The PDK used here is ASAP7 with modified .lib files: the timing, capacitance and power values were changed, while the .lef, .gds and wire RC files are unchanged. All results below are for the modified .lib, and differ from what the original PDK gives.

**src/rtl/tjrpu_mem_arbiter.sv**
```systemverilog
// rtl/tjrpu_mem_arbiter.sv - round-robin arbiter sharing the tjrpu memory between Wishbone host and core
module tjrpu_mem_arbiter #(
   parameter int ADDR_W  = 10,
   parameter int MEM_LAT = 1
) (
   input  logic              wb_clk_i,
   input  logic              wb_rst_n,
   input  logic              wbs_cyc_i,
   input  logic              wbs_stb_i,
   input  logic              wbs_we_i,
   input  logic [3:0]        wbs_sel_i,
   input  logic [31:0]       wbs_adr_i,
   input  logic [31:0]       wbs_dat_i,
   output logic              wbs_ack_o,
   output logic [31:0]       wbs_dat_o,
   input  logic              core_req_i,
   input  logic              core_we_i,
   input  logic [3:0]        core_sel_i,
   input  logic [ADDR_W-1:0] core_addr_i,
   input  logic [31:0]       core_wdata_i,
   output logic              core_gnt_o,
   output logic              core_rvalid_o,
   output logic [31:0]       core_rdata_o,
   output logic              mem_en_o,
   output logic              mem_we_o,
   output logic [3:0]        mem_wmask_o,
   output logic [ADDR_W-1:0] mem_addr_o,
   output logic [31:0]       mem_wdata_o,
   input  logic [31:0]       mem_rdata_i
);

   typedef enum logic [1:0] {IDLE, ISSUE, WAIT, RESP} state_t;

   localparam logic [1:0] LAST_CNT = 2'(MEM_LAT - 1);

   state_t     state_q, state_d;
   logic       owner_q;       // 1 = core owns the current access
   logic       last_grant_q;  // 1 = core was granted last
   logic       host_abort_q;
   logic [1:0] cnt_q;
   logic       host_req;
   logic       grant_core;
   logic       wait_done;
   logic       unused_adr;

   assign host_req   = wbs_cyc_i & wbs_stb_i;
   assign wait_done  = (cnt_q == LAST_CNT);
   assign unused_adr = ^{wbs_adr_i[31:ADDR_W+2], wbs_adr_i[1:0]};

   // Under contention the requester that did not win last time goes first.
   always_comb begin
      grant_core = core_req_i;
      if (host_req && core_req_i) begin
         grant_core = ~last_grant_q;
      end
   end

   always_comb begin
      state_d = state_q;
      case (state_q)
         IDLE:    if (host_req || core_req_i) state_d = ISSUE;
         ISSUE:   state_d = WAIT;
         WAIT:    if (wait_done) state_d = RESP;
         RESP:    state_d = IDLE;
         default: state_d = IDLE;
      endcase
   end

   always_ff @(posedge wb_clk_i or negedge wb_rst_n) begin
      if (!wb_rst_n) begin
         state_q <= IDLE;
      end else begin
         state_q <= state_d;
      end
   end

   always_ff @(posedge wb_clk_i or negedge wb_rst_n) begin
      if (!wb_rst_n) begin
         owner_q       <= 1'b0;
         last_grant_q  <= 1'b1;
         host_abort_q  <= 1'b0;
         cnt_q         <= '0;
         wbs_ack_o     <= 1'b0;
         wbs_dat_o     <= '0;
         core_gnt_o    <= 1'b0;
         core_rvalid_o <= 1'b0;
         core_rdata_o  <= '0;
         mem_en_o      <= 1'b0;
         mem_we_o      <= 1'b0;
         mem_wmask_o   <= '0;
         mem_addr_o    <= '0;
         mem_wdata_o   <= '0;
      end else begin
         mem_en_o      <= 1'b0;
         core_gnt_o    <= 1'b0;
         wbs_ack_o     <= 1'b0;
         core_rvalid_o <= 1'b0;
         case (state_q)
            IDLE: begin
               if (host_req || core_req_i) begin
                  owner_q      <= grant_core;
                  host_abort_q <= 1'b0;
                  mem_en_o     <= 1'b1;
                  core_gnt_o   <= grant_core;
                  if (grant_core) begin
                     mem_we_o    <= core_we_i;
                     mem_wmask_o <= core_sel_i;
                     mem_addr_o  <= core_addr_i;
                     mem_wdata_o <= core_wdata_i;
                  end else begin
                     mem_we_o    <= wbs_we_i;
                     mem_wmask_o <= wbs_sel_i;
                     mem_addr_o  <= wbs_adr_i[ADDR_W+1:2];
                     mem_wdata_o <= wbs_dat_i;
                  end
               end
            end
            ISSUE: begin
               last_grant_q <= owner_q;
               cnt_q        <= '0;
               if (!owner_q && !wbs_cyc_i) host_abort_q <= 1'b1;
            end
            WAIT: begin
               cnt_q <= wait_done ? 2'd0 : cnt_q + 2'd1;
               if (!owner_q && !wbs_cyc_i) host_abort_q <= 1'b1;
               // Response is registered here so it appears exactly in RESP.
               if (wait_done) begin
                  if (owner_q) begin
                     core_rvalid_o <= 1'b1;
                     core_rdata_o  <= mem_rdata_i;
                  end else if (!host_abort_q && wbs_cyc_i) begin
                     wbs_ack_o <= 1'b1;
                     wbs_dat_o <= mem_rdata_i;
                  end
               end
            end
            default: ;
         endcase
      end
   end

endmodule

```
**config.mk**
```make
export PLATFORM = asap7
export DESIGN_NAME = tjrpu_mem_arbiter
export DESIGN_NICKNAME = d
export VERILOG_FILES = /design/src/rtl/tjrpu_mem_arbiter.sv
export SDC_FILE = /design/constraint.sdc
export NUM_CORES = 1
export LEC_CHECK = 0
export ABC_AREA = 1
export BC_NLDM_LIB_FILES = /design/modified/asap7sc7p5t_AO_RVT_FF_nldm_211120.lib /design/modified/asap7sc7p5t_INVBUF_RVT_FF_nldm_220122.lib /design/modified/asap7sc7p5t_OA_RVT_FF_nldm_211120.lib /design/modified/asap7sc7p5t_SIMPLE_RVT_FF_nldm_211120.lib /design/modified/asap7sc7p5t_SEQ_RVT_FF_nldm_220123.lib
export BUFFER_PORTS_ARGS = -buffer_cell BUFx4_ASAP7_75t_R
export CORE_MARGIN = 1
export CORE_UTILIZATION = 40
export CORNER = BC
export DETAILED_ROUTE_END_ITERATION = 8
export GPL_TIMING_DRIVEN = 0
export HOLD_SLACK_MARGIN = 12.0
export PLACE_DENSITY = 0.66
export SKIP_CTS_REPAIR_TIMING = 1
export SYNTH_ARGS = -nofsm -noshare
export SYNTH_HDL_FRONTEND = slang
export SYNTH_SLANG_ARGS = --single-unit
export TNS_END_PERCENT = 10
```
**constraint.sdc**
```tcl
# times in ps, capacitances in fF
create_clock -name wb_clk_i -period 210 [get_ports wb_clk_i]
set_clock_uncertainty 10 [all_clocks]
set_input_delay 10.5 -clock wb_clk_i [delete_from_list [all_inputs] [get_ports wb_clk_i]]
set_output_delay 10.5 -clock wb_clk_i [all_outputs]
set_load 10 [all_outputs]
```
**asap7_excerpts/config.mk**
```make
# Excerpt of asap7/config.mk
# The design's config.mk overrides what is set with ?=.
export DONT_USE_CELLS          = *x1p*_ASAP7* *xp*_ASAP7*
export DONT_USE_CELLS          += SDF* ICG*
export PLACE_DENSITY ?= 0.60
export MIN_ROUTING_LAYER       ?= M2
export MIN_CLK_ROUTING_LAYER   ?= M4
export MAX_ROUTING_LAYER       ?= M7
```
**asap7_excerpts/tech.lef**
```lef
# Excerpt of asap7/lef/asap7_tech_1x_201209.lef
LAYER M1
  TYPE ROUTING ;
  DIRECTION VERTICAL ;
  PITCH 0.036 ;
  WIDTH 0.018 ;
END M1
LAYER M2
  TYPE ROUTING ;
  DIRECTION HORIZONTAL ;
  WIDTH 0.018 ;
  PITCH 0.045 0.036 ;
END M2
LAYER M3
  TYPE ROUTING ;
  DIRECTION VERTICAL ;
  PITCH 0.036 ;
  WIDTH 0.018 ;
END M3
LAYER M4
  TYPE ROUTING ;
  DIRECTION HORIZONTAL ;
  PITCH 0.048 ;
  WIDTH 0.024 ;
END M4
LAYER M5
  TYPE ROUTING ;
  DIRECTION VERTICAL ;
  PITCH 0.048 ;
  WIDTH 0.024 ;
END M5
LAYER M6
  TYPE ROUTING ;
  DIRECTION HORIZONTAL ;
  PITCH 0.064 ;
  WIDTH 0.032 ;
END M6
LAYER M7
  TYPE ROUTING ;
  DIRECTION VERTICAL ;
  PITCH 0.064 ;
  WIDTH 0.032 ;
  TYPE ROUTING ;
  DIRECTION VERTICAL ;
END M7
# Excerpt of asap7/lef/asap7sc7p5t_28_R_1x_220121a.lef
SITE asap7sc7p5t
  CLASS CORE ;
  SIZE 0.054 BY 0.270 ;
END asap7sc7p5t
```
**asap7_excerpts/setRC.tcl**
```tcl
# Excerpt of asap7/setRC.tcl
# Resistance in kohm and capacitance in fF, per um of wire. Final timing uses extracted values instead.
set_layer_rc -layer M2 -resistance 4.62311E-02 -capacitance 1.84542E-01
set_layer_rc -layer M3 -resistance 3.63251E-02 -capacitance 1.53955E-01
set_layer_rc -layer M4 -resistance 2.03083E-02 -capacitance 1.89434E-01
set_layer_rc -layer M5 -resistance 1.93005E-02 -capacitance 1.71593E-01
set_layer_rc -layer M6 -resistance 1.18619E-02 -capacitance 1.76146E-01
set_layer_rc -layer M7 -resistance 1.25311E-02 -capacitance 1.47030E-01
set_wire_rc -signal -resistance 3.23151E-02 -capacitance 1.73323E-01
set_wire_rc -clock -resistance 5.13971E-02 -capacitance 1.44549E-01
```
**asap7_excerpts/modified/cells.lib**
```liberty
/* Modified .lib (not the original ASAP7 values) */
/* An excerpt, not the whole library; the values are the modified ones that the flow read. It holds,
   for a selection of cell families, the type with the most total area after synthesis. It also
   covers part of the worst setup path after layout. Delay tables are given for some arcs of that
   path, cut to the rows and columns near its slews and loads. Further tables are examples, with
   their first few index points only. Units and nominal conditions, the same in each file, are given
   once. Everything else is left out. */
/* /design/modified/asap7sc7p5t_AO_RVT_FF_nldm_211120.lib (modified) */
library (asap7sc7p5t_AO_RVT_FF_nldm_211120) {
  delay_model : table_lookup;
  capacitive_load_unit (1,ff);
  leakage_power_unit : "1pW";
  time_unit : "1ps";
  voltage_unit : "1V";
  input_threshold_pct_fall : 50;
  input_threshold_pct_rise : 50;
  nom_voltage : 0.77;
  output_threshold_pct_fall : 50;
  output_threshold_pct_rise : 50;
  slew_lower_threshold_pct_fall : 10;
  slew_lower_threshold_pct_rise : 10;
  slew_upper_threshold_pct_fall : 90;
  slew_upper_threshold_pct_rise : 90;
  lu_table_template (delay_template_7x7_x1) {
    variable_1 : input_net_transition;
    variable_2 : total_output_net_capacitance;
  }
  cell (AOI21x1_ASAP7_75t_R) {
    area : 0.11664;
    leakage_power () {
      value : 119.573;
    }
    pin (Y) {
      direction : output;
      function : "(!A1 * !B) + (!A2 * !B)";
      timing () {
        related_pin : "A2";
        timing_sense : negative_unate;
        timing_type : combinational;
        cell_rise (delay_template_7x7_x1) {
          index_1 ("10, 20");
          index_2 ("0.36, 0.72");
          values ( \
            "7.76555, 8.77546", \
            "9.39493, 10.5845" \
          );
        }
      }
    }
    pin (A1) {
      direction : input;
      capacitance : 1.57453;
      rise_capacitance : 1.55357;
      fall_capacitance : 1.57453;
    }
    pin (A2) {
      direction : input;
      capacitance : 1.38401;
      rise_capacitance : 1.38283;
      fall_capacitance : 1.38401;
    }
    pin (B) {
      direction : input;
      capacitance : 1.57686;
      rise_capacitance : 1.57686;
      fall_capacitance : 1.5737;
    }
  }
}
/* /design/modified/asap7sc7p5t_INVBUF_RVT_FF_nldm_220122.lib (modified) */
library (asap7sc7p5t_INVBUF_RVT_FF_nldm_211120) {
  lu_table_template (delay_template_7x7_x1) {
    variable_1 : input_net_transition;
    variable_2 : total_output_net_capacitance;
  }
  power_lut_template (power_template_7x7_x1) {
    variable_1 : input_transition_time;
    variable_2 : total_output_net_capacitance;
  }
  cell (BUFx6f_ASAP7_75t_R) {
    area : 0.1458;
    leakage_power () {
      value : 409.66;
    }
    pin (Y) {
      direction : output;
      function : "A";
      timing () {
        related_pin : "A";
        timing_sense : positive_unate;
        timing_type : combinational;
        cell_fall (delay_template_7x7_x1) {
          index_1 ("5, 10, 20, 40, 80");
          index_2 ("11.52, 23.04");
          values ( \
            "15.8734, 20.6866", \
            "17.5676, 22.3711", \
            "20.5871, 25.388", \
            "25.1717, 30.0762", \
            "31.6635, 36.7395" \
          );
        }
      }
    }
    pin (A) {
      direction : input;
      capacitance : 1.39982;
      rise_capacitance : 1.39982;
      fall_capacitance : 1.3961;
    }
  }
  cell (INVx1_ASAP7_75t_R) {
    area : 0.04374;
    leakage_power () {
      value : 54.4691;
    }
    pin (Y) {
      direction : output;
      function : "!A";
      internal_power () {
        related_pin : "A";
        rise_power (power_template_7x7_x1) {
          index_1 ("5, 10, 20");
          index_2 ("0.72, 1.44");
          values ( \
            "0.162359, 0.167214", \
            "0.156323, 0.159246", \
            "0.158432, 0.159573" \
          );
        }
      }
    }
    pin (A) {
      direction : input;
      capacitance : 0.840971;
      rise_capacitance : 0.840924;
      fall_capacitance : 0.840971;
    }
  }
  cell (INVx2_ASAP7_75t_R) {
    area : 0.05832;
    pin (Y) {
      direction : output;
      function : "!A";
      timing () {
        related_pin : "A";
        timing_sense : negative_unate;
        timing_type : combinational;
        cell_rise (delay_template_7x7_x1) {
          index_1 ("20, 40, 80");
          index_2 ("1.44, 2.88, 5.76");
          values ( \
            "11.6451, 15.8807, 22.3328", \
            "15.479, 21.0811, 29.8357", \
            "20.7869, 28.4315, 40.0907" \
          );
        }
      }
    }
    pin (A) {
      direction : input;
      capacitance : 1.62415;
      rise_capacitance : 1.62297;
      fall_capacitance : 1.62415;
    }
  }
}
/* /design/modified/asap7sc7p5t_SIMPLE_RVT_FF_nldm_211120.lib (modified) */
library (asap7sc7p5t_SIMPLE_RVT_FF_nldm_250407) {
  lu_table_template (delay_template_7x7) {
    variable_1 : input_net_transition;
    variable_2 : total_output_net_capacitance;
  }
  power_lut_template (power_template_7x7) {
    variable_1 : input_transition_time;
    variable_2 : total_output_net_capacitance;
  }
  cell (AND2x2_ASAP7_75t_R) {
    area : 0.08748;
    cell_leakage_power : 84.0783;
    leakage_power () {
      value : 84.0783;
    }
    pin (Y) {
      direction : output;
      function : "(A * B)";
      timing () {
        related_pin : "A";
        timing_sense : positive_unate;
        timing_type : combinational;
        cell_rise (delay_template_7x7) {
          index_1 ("5, 10, 20");
          index_2 ("1.44, 2.88, 5.76");
          values ( \
            "13.7802, 16.1398, 20.2101", \
            "14.7, 17.0573, 21.1223", \
            "16.3415, 18.7114, 22.7883" \
          );
        }
      }
    }
    pin (A) {
      direction : input;
      capacitance : 0.503319;
      rise_capacitance : 0.503319;
      fall_capacitance : 0.49327;
    }
    pin (B) {
      direction : input;
      capacitance : 0.51354;
      rise_capacitance : 0.512764;
      fall_capacitance : 0.51354;
    }
  }
  cell (NAND2x2_ASAP7_75t_R) {
    area : 0.1458;
    cell_leakage_power : 129.982;
    leakage_power () {
      value : 129.982;
    }
    pin (Y) {
      direction : output;
      function : "(!A) + (!B)";
      timing () {
        related_pin : "B";
        timing_sense : negative_unate;
        timing_type : combinational;
        cell_rise (delay_template_7x7) {
          index_1 ("20, 40");
          index_2 ("1.44, 2.88");
          values ( \
            "12.9163, 16.4653", \
            "17.1078, 21.7208" \
          );
        }
      }
    }
    pin (A) {
      direction : input;
      capacitance : 2.03612;
      rise_capacitance : 2.03612;
      fall_capacitance : 1.9751;
    }
    pin (B) {
      direction : input;
      capacitance : 2.15511;
      rise_capacitance : 2.15141;
      fall_capacitance : 2.15511;
    }
  }
  cell (NOR2x1_ASAP7_75t_R) {
    area : 0.08748;
    pin (Y) {
      direction : output;
      function : "(!A * !B)";
      timing () {
        related_pin : "B";
        timing_sense : negative_unate;
        timing_type : combinational;
        cell_fall (delay_template_7x7) {
          index_1 ("5, 10, 20, 40");
          index_2 ("0.72, 1.44, 2.88");
          values ( \
            "5.24578, 6.90506, 10.0655", \
            "6.4553, 8.25581, 11.4471", \
            "8.01736, 10.3981, 14.2054", \
            "10.1157, 13.2104, 18.2067" \
          );
        }
      }
    }
    pin (A) {
      direction : input;
      capacitance : 1.00228;
      rise_capacitance : 0.96853;
      fall_capacitance : 1.00228;
    }
    pin (B) {
      direction : input;
      capacitance : 1.01585;
      rise_capacitance : 1.01585;
      fall_capacitance : 1.01405;
    }
  }
  cell (NOR3x1_ASAP7_75t_R) {
    area : 0.16038;
    cell_leakage_power : 65.9419;
    leakage_power () {
      value : 65.9419;
    }
    pin (Y) {
      direction : output;
      function : "(!A * !B * !C)";
      internal_power () {
        related_pin : "C";
        rise_power (power_template_7x7) {
          index_1 ("5, 10, 20");
          index_2 ("0.72, 1.44, 2.88");
          values ( \
            "1.52603, 1.5309, 1.53319", \
            "1.51444, 1.52033, 1.52645", \
            "1.50556, 1.50988, 1.51469" \
          );
        }
      }
    }
    pin (A) {
      direction : input;
      capacitance : 1.32041;
      rise_capacitance : 1.32041;
      fall_capacitance : 1.31608;
    }
    pin (B) {
      direction : input;
      capacitance : 1.28477;
      rise_capacitance : 1.23944;
      fall_capacitance : 1.28477;
    }
    pin (C) {
      direction : input;
      capacitance : 1.24862;
      rise_capacitance : 1.19836;
      fall_capacitance : 1.24862;
    }
  }
  cell (OR2x2_ASAP7_75t_R) {
    area : 0.08748;
    cell_leakage_power : 121.751;
    leakage_power () {
      value : 121.751;
    }
    pin (Y) {
      direction : output;
      function : "(A) + (B)";
      timing () {
        related_pin : "A";
        timing_sense : positive_unate;
        timing_type : combinational;
        cell_rise (delay_template_7x7) {
          index_1 ("5, 10");
          index_2 ("1.44, 2.88");
          values ( \
            "13.8552, 16.1398", \
            "15.3691, 17.6478" \
          );
        }
      }
    }
    pin (A) {
      direction : input;
      capacitance : 0.700425;
      rise_capacitance : 0.685043;
      fall_capacitance : 0.700425;
    }
    pin (B) {
      direction : input;
      capacitance : 0.697891;
      rise_capacitance : 0.697891;
      fall_capacitance : 0.697195;
    }
  }
  cell (TIEHIx1_ASAP7_75t_R) {
    area : 0.04374;
    cell_leakage_power : 0.89944;
    leakage_power () {
      value : 0.89944;
    }
    pin (H) {
      direction : output;
      function : "1";
    }
  }
}
/* /design/modified/asap7sc7p5t_SEQ_RVT_FF_nldm_220123.lib (modified) */
library (asap7sc7p5t_SEQ_RVT_FF_nldm_220123) {
  lu_table_template (delay_template_7x7) {
    variable_1 : input_net_transition;
    variable_2 : total_output_net_capacitance;
  }
  power_lut_template (passive_power_template_7x1) {
    variable_1 : input_transition_time;
  }
  cell (DFFASRHQNx1_ASAP7_75t_R) {
    area : 0.37908;
    leakage_power () {
      value : 183.044;
    }
    pin (QN) {
      direction : output;
      function : "IQN";
      timing () {
        related_pin : "CLK";
        timing_sense : non_unate;
        timing_type : rising_edge;
        cell_fall (delay_template_7x7) {
          index_1 ("5, 10, 20");
          index_2 ("1.44, 2.88, 5.76");
          values ( \
            "39.2275, 45.3539, 54.6982", \
            "40.7186, 46.8457, 56.1872", \
            "43.4307, 49.5661, 58.9081" \
          );
        }
      }
    }
    pin (CLK) {
      direction : input;
      capacitance : 0.608814;
      rise_capacitance : 0.608814;
      fall_capacitance : 0.608579;
      internal_power () {
        when : "(!D * !RESETN * !SETN * !QN)";
        rise_power (passive_power_template_7x1) {
          index_1 ("5, 10");
          values ( \
            "0.625515, 0.616464" \
          );
        }
      }
    }
    pin (D) {
      direction : input;
      capacitance : 0.754349;
      rise_capacitance : 0.754349;
      fall_capacitance : 0.750818;
    }
    pin (RESETN) {
      direction : input;
      capacitance : 0.97152;
      rise_capacitance : 0.97152;
      fall_capacitance : 0.968367;
    }
    pin (SETN) {
      direction : input;
      capacitance : 1.409;
      rise_capacitance : 1.40615;
      fall_capacitance : 1.409;
    }
    ff (IQN,IQNN) {
      clear : "!SETN";
      clocked_on : "CLK";
      next_state : "!D";
      preset : "!RESETN";
    }
  }
}
```
(results with the modified .lib)
[Cells and area after synthesis, for the excerpt's cell types]
Instances and area
  DFFASRHQNx1: number 122, area of all instances 46.248 sq um
  NOR3x1: number 77, area of all instances 12.349 sq um
  NOR2x1: number 131, area of all instances 11.460 sq um
  INVx1: number 250, area of all instances 10.935 sq um
  AOI21x1: number 65, area of all instances 7.582 sq um
  AND2x2: number 52, area of all instances 4.549 sq um
  BUFx6f: number 12, area of all instances 1.750 sq um
  NAND2x2: number 2, area of all instances 0.292 sq um
  INVx2: number 3, area of all instances 0.175 sq um
  OR2x2: number 1, area of all instances 0.087 sq um
  TIEHIx1: number 1, area of all instances 0.044 sq um
  other types (12): number 89, area of all instances 14.274 sq um
  all cells: number 805, area of all instances 109.744 sq um

[Cell delays on the worst setup path of the routed design]
Extracted parasitics: loads include the wires, and delays are computed at the effective capacitance, not at the whole load.
Launch
  kind: register to register
  launch clock arrival: 63.1 ps
Arc by arc
  DFFASRHQNx1: timing arc CLK->QN, transitions rise->fall, wire delay to the input 0.0 ps, slew at the input 12.4 ps, fanout 3, load capacitance 3.29 fF, cell delay 48.7 ps
  INVx2: timing arc A->Y, transitions fall->rise, wire delay to the input 0.3 ps, slew at the input 28.7 ps, fanout 1, load capacitance 2.09 fF, cell delay 15.4 ps
  NOR2x2: timing arc B->Y, transitions rise->fall, wire delay to the input 0.2 ps, slew at the input 18.7 ps, fanout 4, load capacitance 5.43 fF, cell delay 13.3 ps
  NAND2x2: timing arc B->Y, transitions fall->rise, wire delay to the input 0.6 ps, slew at the input 20.7 ps, fanout 2, load capacitance 1.92 fF, cell delay 14.2 ps
  NOR2x1: timing arc B->Y, transitions rise->fall, wire delay to the input 0.1 ps, slew at the input 15.6 ps, fanout 2, load capacitance 2.24 fF, cell delay 11.3 ps
  BUFx6f: timing arc A->Y, transitions fall->fall, wire delay to the input 0.3 ps, slew at the input 16.6 ps, fanout 10, load capacitance 16.79 fF, cell delay 20.6 ps
  BUFx6f: timing arc A->Y, transitions fall->fall, wire delay to the input 2.9 ps, slew at the input 21.0 ps, fanout 10, load capacitance 16.15 fF, cell delay 21.8 ps
  AOI21x1: timing arc A2->Y, transitions fall->rise, wire delay to the input 1.4 ps, slew at the input 19.1 ps, fanout 1, load capacitance 0.68 fF, cell delay 10.3 ps
  BUFx2: timing arc A->Y, transitions rise->rise, wire delay to the input 0.1 ps, slew at the input 12.1 ps, fanout 1, load capacitance 0.95 fF, cell delay 14.0 ps
End of the path
  arrival: 238.6 ps
  data required time: 248.7 ps
  slack: 10.2 ps

(results with the modified .lib)
==> flow_metrics.py <==
metrics = {
    "timing": {
        "finalCritPeriodShare": 0.9516,
        "hold_slack_ps": -31.86,
        "max_freq_mhz": 5004,
        "setup_tns_ps": 0,
        "min_period_ps": 199.8,
        "setup_viol": 0,
        "setup_ws_ps": 10.16,
        "worstMarginPinSlew_ps": 107.2,
        "relSlewSlack": 0.6651,
        "rsz0062_at_grt": "no",
        "maxSlewViolCount": 0,
        "hold_violations": 47,
    },
    "floorplanning": {
        "rows": 61,
        "die-area_um2": 344.6,
        "die_h_um": 18.56,
        "start_util": 0.4032,
        "dieWidth_um": 18.56,
        "core-area_um2": 272.2,
        "pin_count": 268,
    },
    "power_and_ir_drop": {
        "powerDensity_nw_per_um2": 58860,
        "power.leakage_nw": 126.0,
        "vdd_ir_drop_max_v": 0.02988,
    },
    "setup_path": {
        "r2r-end": "wbs_dat_o[9]",
        "startpoint_type": "flip-flop",
        "crit_chain": "INVx2, NOR2x2, NAND2x2, NOR2x1, BUFx6f, BUFx6f, AOI21x1, BUFx2",
        "cp.required_ps": 249,
        "cp_max_fo": 10,
        "cp_common_cell": "BUFx6f",
        "worstSetupStartpoint": "state_q[0]",
        "crit_type": "reg2reg",
        "slowest_stage": "DFFASRHQNx1",
        "r2r_cells": 8,
        "reg2reg_slack_ps": 10,
        "crit_path_end_kind": "flip-flop",
        "r2r_start": "state_q[0]",
        "max_stage_delay_ps": 49,
        "arrival_ps": 239,
    },
    "layout": {
        "diodes": 0,
        "nets": 1611,
        "final_common_cell": "BUFx2",
        "layout-drive-gt1-share": 0.4731,
        "final_cell_mix": "276 x BUFx2, 250 x INVx1, 247 x BUFx4, 131 x NOR2x1",
        "area_growth_pct": 54.06,
    },
    "logic_synthesis": {
        "yosysWarningCount": 1,
        "synthCells": 805,
        "post-synth-top-area-fraction": 0.4214,
        "synth.area.top_cells": "DFFASRHQNx1 42%, NOR3x1 11%, NOR2x1 10%",
        "synth_top_area_cell": "DFFASRHQNx1",
        "synth-seq-cells": 122,
        "yosysSeqAreaShare": 0.4214,
        "synth_cell_type_count": 23,
        "netlist_area_um2": 109.7,
        "syn_avg_cell_area_um2": 0.1363,
    },
    "route": {
        "viasPerCell": 5.339,
        "drc": 0,
        "dr.first_iter.drc_count": 77,
        "wirelength_mm": 2.566,
        "postRouteAntennaNets": 0,
        "wl_per_cell_um": 1.611,
        "wl_m3_mm": 1.239,
        "drtPass1Iterations": 4,
        "drt-m2-wl_um": 884,
        "dr_wl_m4_um": 234,
        "num_vias": 8505,
    },
    "cts": {
        "numCtsBuffers": 17,
        "cts_tree": "built",
        "clock_latency_ps": 63,
        "cts-root-buf": "BUFx4",
        "htree_levels": 4,
        "clk_path_buf_depth": 2,
        "cts.reportedPaths.clkPinSlew_ps": 14,
        "clock_sinks": 122,
    },
    "global_route": {
        "grt.overflow.total": 0,
        "grt_usage": 0.08357,
        "grt_max_degree": 123,
        "grt_pass1_vias": 7315,
        "grt_first_pass_wirelength_mm": 3.630,
    },
    "outcome": {
        "failed_checks": "hold timing",
        "outcome": "complete, but fails checks",
    },
    "hold_path": {
        "min_from": "wbs_dat_i[11]",
        "worstHoldPathCells": 5,
        "min_delay_worst_endpoint": "mem_wdata_o[11]",
        "min_path_type": "in2reg",
    },
    "place": {
        "io_buffers": 245,
        "detailedPlace.worstSlack_ps": 22.95,
        "gp_congestion": 0.5341,
        "hpwl_mm": 1.776,
    },
    "flow_run": {
        "cap_violations": 0,
    },
}
-- sequential cells by signal, indices dropped and copies added, names as in the netlist --
name           cells
core_gnt_o         1
wbs_ack_o          1
last_grant_q       1
core_rvalid_o      1
mem_addr_o        10
owner_q            1
mem_we_o           1
mem_wmask_o        4
host_abort_q       1
core_rdata_o      32
state_q            2
mem_wdata_o       32
wbs_dat_o         32
cnt_q              2
mem_en_o           1
-- routing by layer --
metal  global-route usage  vias to the layer above  share of wire
M7                      0                        -              0
M6                      0                        0              0
M5                0.04967                        4          0.081
M4                0.04137                      201          0.091
M3                 0.1535                      409           0.48
M2                 0.1724                     4421           0.34
M1                      -                     3470              -
-- worst max-delay path: cells and delay by family (launching register included) --
kind | cells | cell delay (ps)
AO/OA/AOI/OAI | 1 | 10
AND/OR/NAND/NOR | 3 | 39
flip-flops | 1 | 49
buffers and inverters | 4 | 72
-- cell type report --
type                       instances  area, µm²
clock inverter                    14      1.968
timing repair buffer             513      45.04
fill                            1392      103.1
tie                              122      5.336
multi-input combinational        390      47.62
buffer                            39      4.724
sequential                       122      46.25
tap                              122      3.558
clock buffer                      18      3.470
inverter                         253      11.11
-- metrics by stage --
step,instance area (µm²),power [mW],hold WS [ps],cells,utilization
2_1_floorplan,115.0,6.781,-24.52,926,-
3_3_place_gp,143.6,8.260,31.11,1293,0.5276
3_5_place_dp,143.6,8.276,31.35,1293,0.5276
4_1_cts,149.0,9.594,-37.27,1325,0.5476
5_1_grt,169.1,10.17,-32.65,1593,0.6212
6_report,169.1,9.951,-31.86,1593,0.6212
-- power by group --
| group | leakage (nW) | switching, mW | internal (mW) |
|---|---|---|---|
| registers | 14.2 | 0.211 | 2.89 |
| clock network | 6.91 | 0.501 | 0.834 |
| logic | 105 | 2.84 | 2.68 |
-- Yosys cell counts --
cell         instances
NOR3x2              17
NOR2x1             131
AOI22x1              2
NOR3x1              77
NOR2x2              35
AND3x4               1
TIEHIx1              1
BUFx3               11
BUFx6f              12
INVx2                3
OR2x2                1
AOI21x1             65
INVx1              250
BUFx2               10
NAND3x1              1
AO21x1               3
BUFx4f               2
NAND2x2              2
BUFx12f              4
AND2x2              52
DFFASRHQNx1        122
NAND2x1              2
AO22x2               1
-- logic make-up after synthesis --
| family | share of synthesized area |
|---|---|
| AND/OR/NAND/NOR | 0.3584 |
| AO/OA/AOI/OAI | 0.07546 |
| flip-flops | 0.4214 |
| other | 0.0003986 |
| buffers and inverters | 0.1443 |
-- worst max path at each step --
| stage | endpoint | slack [ps] | cells after the start |
|---|---|---|---|
| CTS | wbs_dat_o[4] | 21 | 7 |
| global route | wbs_dat_o[28] | 3 | 8 |
| detailed placement | mem_wdata_o[28] | 23 | 7 |
| finish | wbs_dat_o[9] | 10 | 8 |
| global placement | mem_wdata_o[24] | 24 | 7 |
| floorplan | wbs_dat_o[13] | 37 | 8 |
Note: power is estimated with default switching activity, not from simulation.
